`src/rtl/allocator_mac.sv`:
```
// Window allocator with a 2-stage signed multiply-accumulate.
// Sums data*weight over broadcast beats that land inside a (2h+1)^2 x D window.
module allocator_mac #(
  parameter int ACC_WIDTH = 48
) (
  input  logic                        clk,
  input  logic                        rst,
  input  logic [7:0]                  position_x,
  input  logic [7:0]                  position_y,
  input  logic                        position_select,
  input  logic [1:0]                  filter_halfsize,
  input  logic [8:0]                  image_depth,
  input  logic [7:0]                  issue_x,
  input  logic [7:0]                  issue_y,
  input  logic signed [17:0]          issue_data,
  input  logic signed [17:0]          weight_data,
  input  logic                        issue_en,
  output logic                        issue_block,
  output logic signed [ACC_WIDTH-1:0] result_data,
  output logic                        result_valid,
  input  logic                        result_ready,
  output logic                        overrun
);

  typedef enum logic [1:0] {IDLE, ACCUM, FLUSH, RESULT} state_t;

  state_t state, state_next;

  logic [7:0]  cx, cy;
  logic [1:0]  h;
  logic [14:0] target, count;

  logic        pend_full;
  logic [7:0]  pend_x, pend_y;
  logic [1:0]  pend_h;
  logic [8:0]  pend_d;

  logic        start, start_from_pend, pend_store, pend_take, overrun_set;
  logic        handoff, in_win, match, final_beat;

  logic [7:0]  ld_x, ld_y;
  logic [1:0]  ld_h;
  logic [8:0]  ld_d;
  logic [2:0]  side;
  logic [5:0]  side_sq;
  logic [14:0] ld_target;

  logic signed [35:0]          product, prod;
  logic                        prod_valid;
  logic [ACC_WIDTH-1:0]        acc, acc_next;

  // Window test at 9 bits so a center near 0 or 255 never wraps around
  always_comb begin
    in_win = ({1'b0, issue_x} + {7'b0, h} >= {1'b0, cx}) &&
             ({1'b0, issue_x} <= {1'b0, cx} + {7'b0, h}) &&
             ({1'b0, issue_y} + {7'b0, h} >= {1'b0, cy}) &&
             ({1'b0, issue_y} <= {1'b0, cy} + {7'b0, h});
  end

  assign handoff      = (state == RESULT) && result_ready;
  assign issue_block  = pend_full && !handoff;
  assign match        = issue_en && !issue_block && (state == ACCUM) && in_win;
  assign final_beat   = match && ((count + 15'd1) == target);
  assign result_valid = (state == RESULT);
  assign product      = issue_data * weight_data;

  always_ff @(posedge clk or posedge rst) begin
    if (rst) state <= IDLE;
    else     state <= state_next;
  end

  always_comb begin
    state_next      = state;
    start           = 1'b0;
    start_from_pend = 1'b0;
    pend_store      = 1'b0;
    pend_take       = 1'b0;
    overrun_set     = 1'b0;
    case (state)
      IDLE: begin
        if (position_select) begin
          start      = 1'b1;
          state_next = ACCUM;
        end
      end
      ACCUM: begin
        if (position_select) start = 1'b1;
        else if (final_beat) state_next = FLUSH;
      end
      FLUSH: begin
        state_next = RESULT;
        if (position_select) begin
          if (pend_full) overrun_set = 1'b1;
          else           pend_store  = 1'b1;
        end
      end
      RESULT: begin
        if (result_ready) begin
          // A held pending position outranks a same-cycle strobe, which is then lost
          if (pend_full) begin
            start           = 1'b1;
            start_from_pend = 1'b1;
            pend_take       = 1'b1;
            state_next      = ACCUM;
            overrun_set     = position_select;
          end else if (position_select) begin
            start      = 1'b1;
            state_next = ACCUM;
          end else begin
            state_next = IDLE;
          end
        end else if (position_select) begin
          if (pend_full) overrun_set = 1'b1;
          else           pend_store  = 1'b1;
        end
      end
      default: state_next = IDLE;
    endcase
  end

  always_comb begin
    ld_x      = start_from_pend ? pend_x : position_x;
    ld_y      = start_from_pend ? pend_y : position_y;
    ld_h      = start_from_pend ? pend_h : filter_halfsize;
    ld_d      = start_from_pend ? pend_d : image_depth;
    side      = {ld_h, 1'b1};
    side_sq   = {3'b0, side} * {3'b0, side};
    ld_target = {9'b0, side_sq} * {6'b0, ld_d};
  end

  always_ff @(posedge clk or posedge rst) begin
    if (rst) begin
      cx     <= '0;
      cy     <= '0;
      h      <= '0;
      target <= '0;
      count  <= '0;
    end else if (start) begin
      cx     <= ld_x;
      cy     <= ld_y;
      h      <= ld_h;
      target <= ld_target;
      count  <= '0;
    end else if (match) begin
      count  <= count + 15'd1;
    end
  end

  always_ff @(posedge clk or posedge rst) begin
    if (rst) begin
      pend_full <= 1'b0;
      pend_x    <= '0;
      pend_y    <= '0;
      pend_h    <= '0;
      pend_d    <= '0;
    end else if (pend_take) begin
      pend_full <= 1'b0;
    end else if (pend_store) begin
      pend_full <= 1'b1;
      pend_x    <= position_x;
      pend_y    <= position_y;
      pend_h    <= filter_halfsize;
      pend_d    <= image_depth;
    end
  end

  always_ff @(posedge clk or posedge rst) begin
    if (rst)              overrun <= 1'b0;
    else if (overrun_set) overrun <= 1'b1;
  end

  always_comb begin
    acc_next = acc;
    if (prod_valid) acc_next = acc + {{(ACC_WIDTH-36){prod[35]}}, prod};
  end

  // A restart drops both the running sum and any product still in stage 1
  always_ff @(posedge clk or posedge rst) begin
    if (rst) begin
      prod       <= '0;
      prod_valid <= 1'b0;
      acc        <= '0;
    end else begin
      prod       <= product;
      prod_valid <= match && !start;
      acc        <= start ? '0 : acc_next;
    end
  end

  always_ff @(posedge clk or posedge rst) begin
    if (rst)                 result_data <= '0;
    else if (state == FLUSH) result_data <= acc_next;
  end

endmodule

```
`config.mk`:
```
export PLATFORM = asap7
export DESIGN_NAME = allocator_mac
export DESIGN_NICKNAME = d
export VERILOG_FILES = /design/src/rtl/allocator_mac.sv
export SDC_FILE = /design/constraint.sdc
export NUM_CORES = 2
export LEC_CHECK = 0
export BUFFER_PORTS_ARGS = -buffer_cell BUFx2_ASAP7_75t_R
export CORE_UTILIZATION = 50
export CORNER = BC
export CTS_BUF_LIST = BUFx2_ASAP7_75t_R
export CTS_CLUSTER_DIAMETER = 5
export DETAILED_ROUTE_END_ITERATION = 10
export PLACE_DENSITY = 0.69
export SLEW_MARGIN = 20
export SYNTH_ARGS = -nofsm -noshare
export SYNTH_HDL_FRONTEND = slang
export SYNTH_SLANG_ARGS = --single-unit
```
`constraint.sdc`:
```
# times in ps, capacitances in fF
create_clock -name clk -period 770 [get_ports clk]
set_input_delay 0 -clock clk [delete_from_list [all_inputs] [get_ports clk]]
set_output_delay 0 -clock clk [all_outputs]
set_load 1 [all_outputs]
```
==> results.md <==
* Fraction of layout cells with a size suffix above 1 at 0.449
* Worst-Margin Slew at 240 ps
* Post-synthesis cell count at 3207
* Post-synthesis area per instance at 0.123 um2
* Fin crit period at 662 ps
* Slew Viols, Final at 0
* Fill cells at 4355
* Clock transition at path regs at 21 ps
* Clock Path Buffers at 3
* Area Growth Syn to Fin at 9.20%
* Post-DRT Antenna Nets at 0
* Final instance area at 429 um2
* Vias per cell at 6.79
* Peak fanout along the critical path at 16
* Die Y at 30.0 um
* WP data required at 828 ps
* Antenna cells at 0
* Unrepaired setup endpoints after global routing: no
* Final non-filler cell total at 3942
* Int Power at 3.43 mW
* Crit path DAT at 720 ps
* Final WS setup at 108 ps
* Most frequent cells in the layout: INVx1, AND2x2, BUFx2, FAx1
* Critical Setup Path Class: flip-flop to flip-flop
* Vias in the first global route at 24900
* Leading cell type in the layout, fill and taps excluded: INVx1
* H-tree depth at 2
* Ratio of total power to cell area at 14500 nW/um2
* GRT overflow at 0
* MaxCap Viol Count at 0
* Maximum clock rate at 1510 MHz
* CTS tree: done
* Hold Path Class: input port to asynchronous set/reset pin
* Post-detailed-route DRC marker count at 0
* CP endpoint kind: flip-flop
* Core area at 778 um2
* Max_slew headroom at 0.249
* Final Hold Fails at 0
* Final hold slack at 11.2 ps
* CTS Sinks at 212
* Cts repair resizes at 0
* Final Wtd Congestion at 0.572
* Final #Nets at 4047
* Synth Register Bits at 212
* Status: completed
* Row count at 103
* Total wire length at 7440 um
* Placed Cells at 3665
* Crit path launch type: flip-flop
* Drt first pass iters at 4
* Wire length on M4 at 784 um
* Port bufs at 134
* M2 wire length at 3080 um
* Post-synth ARST share at 1.00
* # setup viols final at 0
* Worst Reg-to-Reg Cells at 23
* Cell area after synthesis at 393 um2
* Clock Latency Late Sink at 73 ps
* Dpl ws at 60.9 ps
* Primary FF master, synth: DFFASRHQNx1
* Tot GR Track Use at 0.103
* Die area at 902 um2
* Number of I/O pins at 135
* Sw frac at 0.448
* Leak at 287 nW
* Max Clock Skew at 8.94 ps
* Register area share after synthesis at 0.205
* Distinct cell type count after synthesis at 43
* Largest net degree at the start of global routing at 98
* Worst vdd ir at 11.9 mV
* Comb pwr share at 0.862
* CTS Root Cell: BUFx2
* R2r endpoint: target[14]
* Final Total Pwr at 6.22 mW
* Synthesis Warnings at 1
* Psw at 2.78 mW
* Sequential power share at 0.093
* Num CTS Buffers at 42
* Fin util at 0.551
* Setup_tns at 0 ps
* Final HPWL DP at 5730 um
* Worst R2R Start: state[1]
* Starting Density at 0.505
* M3 routed WL at 3430 um
* First-pass GRT wire length at 12400 um
* DR vias at 26800
* Dpl cell area at 409 um2
* Final period utilization at 0.859
* Clk pwr share at 0.045
* Die Span X at 30.0 um
* Iter 0 DRT Violations at 627
* Avg WL per Cell at 1.89 um
* Worst reg-to-reg setup slack at 108 ps
## cell usage after synthesis (12+ instances only)
master / n / share of area
MAJx2: 104 / 0.035
XOR2x2: 159 / 0.065
AO21x1: 108 / 0.024
OR4x1: 26 / 0.0068
INVx1: 597 / 0.066
AND2x2: 504 / 0.11
XNOR2x2: 192 / 0.078
AND3x1: 48 / 0.011
OR3x1: 69 / 0.015
FAx1: 310 / 0.16
AO32x1: 12 / 0.0036
NAND2x1: 178 / 0.040
AOI21x1: 47 / 0.014
OR2x2: 86 / 0.019
BUFx2: 150 / 0.028
OA211x2: 47 / 0.014
OA21x2: 110 / 0.029
DFFASRHQNx1: 212 / 0.20
AND4x1: 24 / 0.0062
OAI21x1: 24 / 0.0071
NOR2x1: 95 / 0.021
## repair_timing
item	4_1_cts	5_1_grt
hold buffers	201	1
endpoints found under the hold margin	134	1
setup buffers	0	0
## cells by family (layout without fill, tap and decap cells)
logic type,count (synthesis),count (layout),share of synthesized area
compound gates,400,400,0.113
xor+xnor,357,357,0.146
fa+ha+maj,414,414,0.196
buf+inv,756,1022,0.0967
flops,212,212,0.205
other cells,1,212,0.000111
simple gates,1067,1067,0.244
## how the worst max path moves through the flow
stage	from	end	slack [ps]	cells past startpoint
finish	state[1]	target[14]	108	23
global placement	weight_data[3]	prod[35]	70	19
floorplan	weight_data[1]	prod[35]	125	26
CTS	state[1]	target[14]	114	23
detailed placement	weight_data[3]	prod[35]	61	19
global route	state[1]	target[14]	84	23
## state kept, by name, indices dropped and copies added, names as in the netlist
signal	cells
cx	8
prod	36
pend_d	9
cy	8
overrun	1
target	15
h	2
state	2
count	15
pend_full	1
pend_x	8
pend_y	8
result_data	48
prod_valid	1
pend_h	2
acc	48
## final cells by class
cell class | instances | area [um2] | area share
inverters | 598 | 26.2 | 0.0611
flip-flops and latches | 212 | 80.4 | 0.187
well taps | 258 | 7.52 | 0.0175
clock buffers | 59 | 4.30 | 0.0100
tie cells | 212 | 9.27 | 0.0216
repair buffers | 349 | 25.7 | 0.0599
clock inverters | 16 | 1.17 | 0.00272
multi-input cells | 2238 | 274 | 0.640
## power by group through the flow
stage	sequential, mW	combinational, mW	clock, mW
detailed placement	0.587	5.36	0
CTS	0.578	5.39	0.287
global placement	0.587	5.32	0
floorplan	0.561	5.01	0
global route	0.584	5.62	0.303
finish	0.579	5.36	0.281
## metal layers
layer | global-route usage | vias up | part of all wire
M4 | 0.0247 | 134 | 0.11
M3 | 0.193 | 1400 | 0.46
M7 | 0 | - | 0
M6 | 0 | 0 | 0
M2 | 0.271 | 15400 | 0.41
M1 | - | 9878 | -
M5 | 0.0155 | 2 | 0.019
## worst max-delay path: stages (launching register included)
cell and delay (ps):
DFFASRHQNx1 62, NOR2x1 44, AND4x1 32, AO21x1 49, XNOR2x2 44, NAND2x1 16
FAx1 31, INVx1 13, FAx1 65, XOR2x2 38, FAx1 22, INVx1 10
AO22x1 21, FAx1 22, INVx1 21, AND3x1 24, OA211x2 21, AOI211x1 9
NAND2x1 17, AO21x1 15, AND3x1 22, NAND2x1 7, OA211x2 27, AOI21x1 10
(Power assumes the default switching activity.)
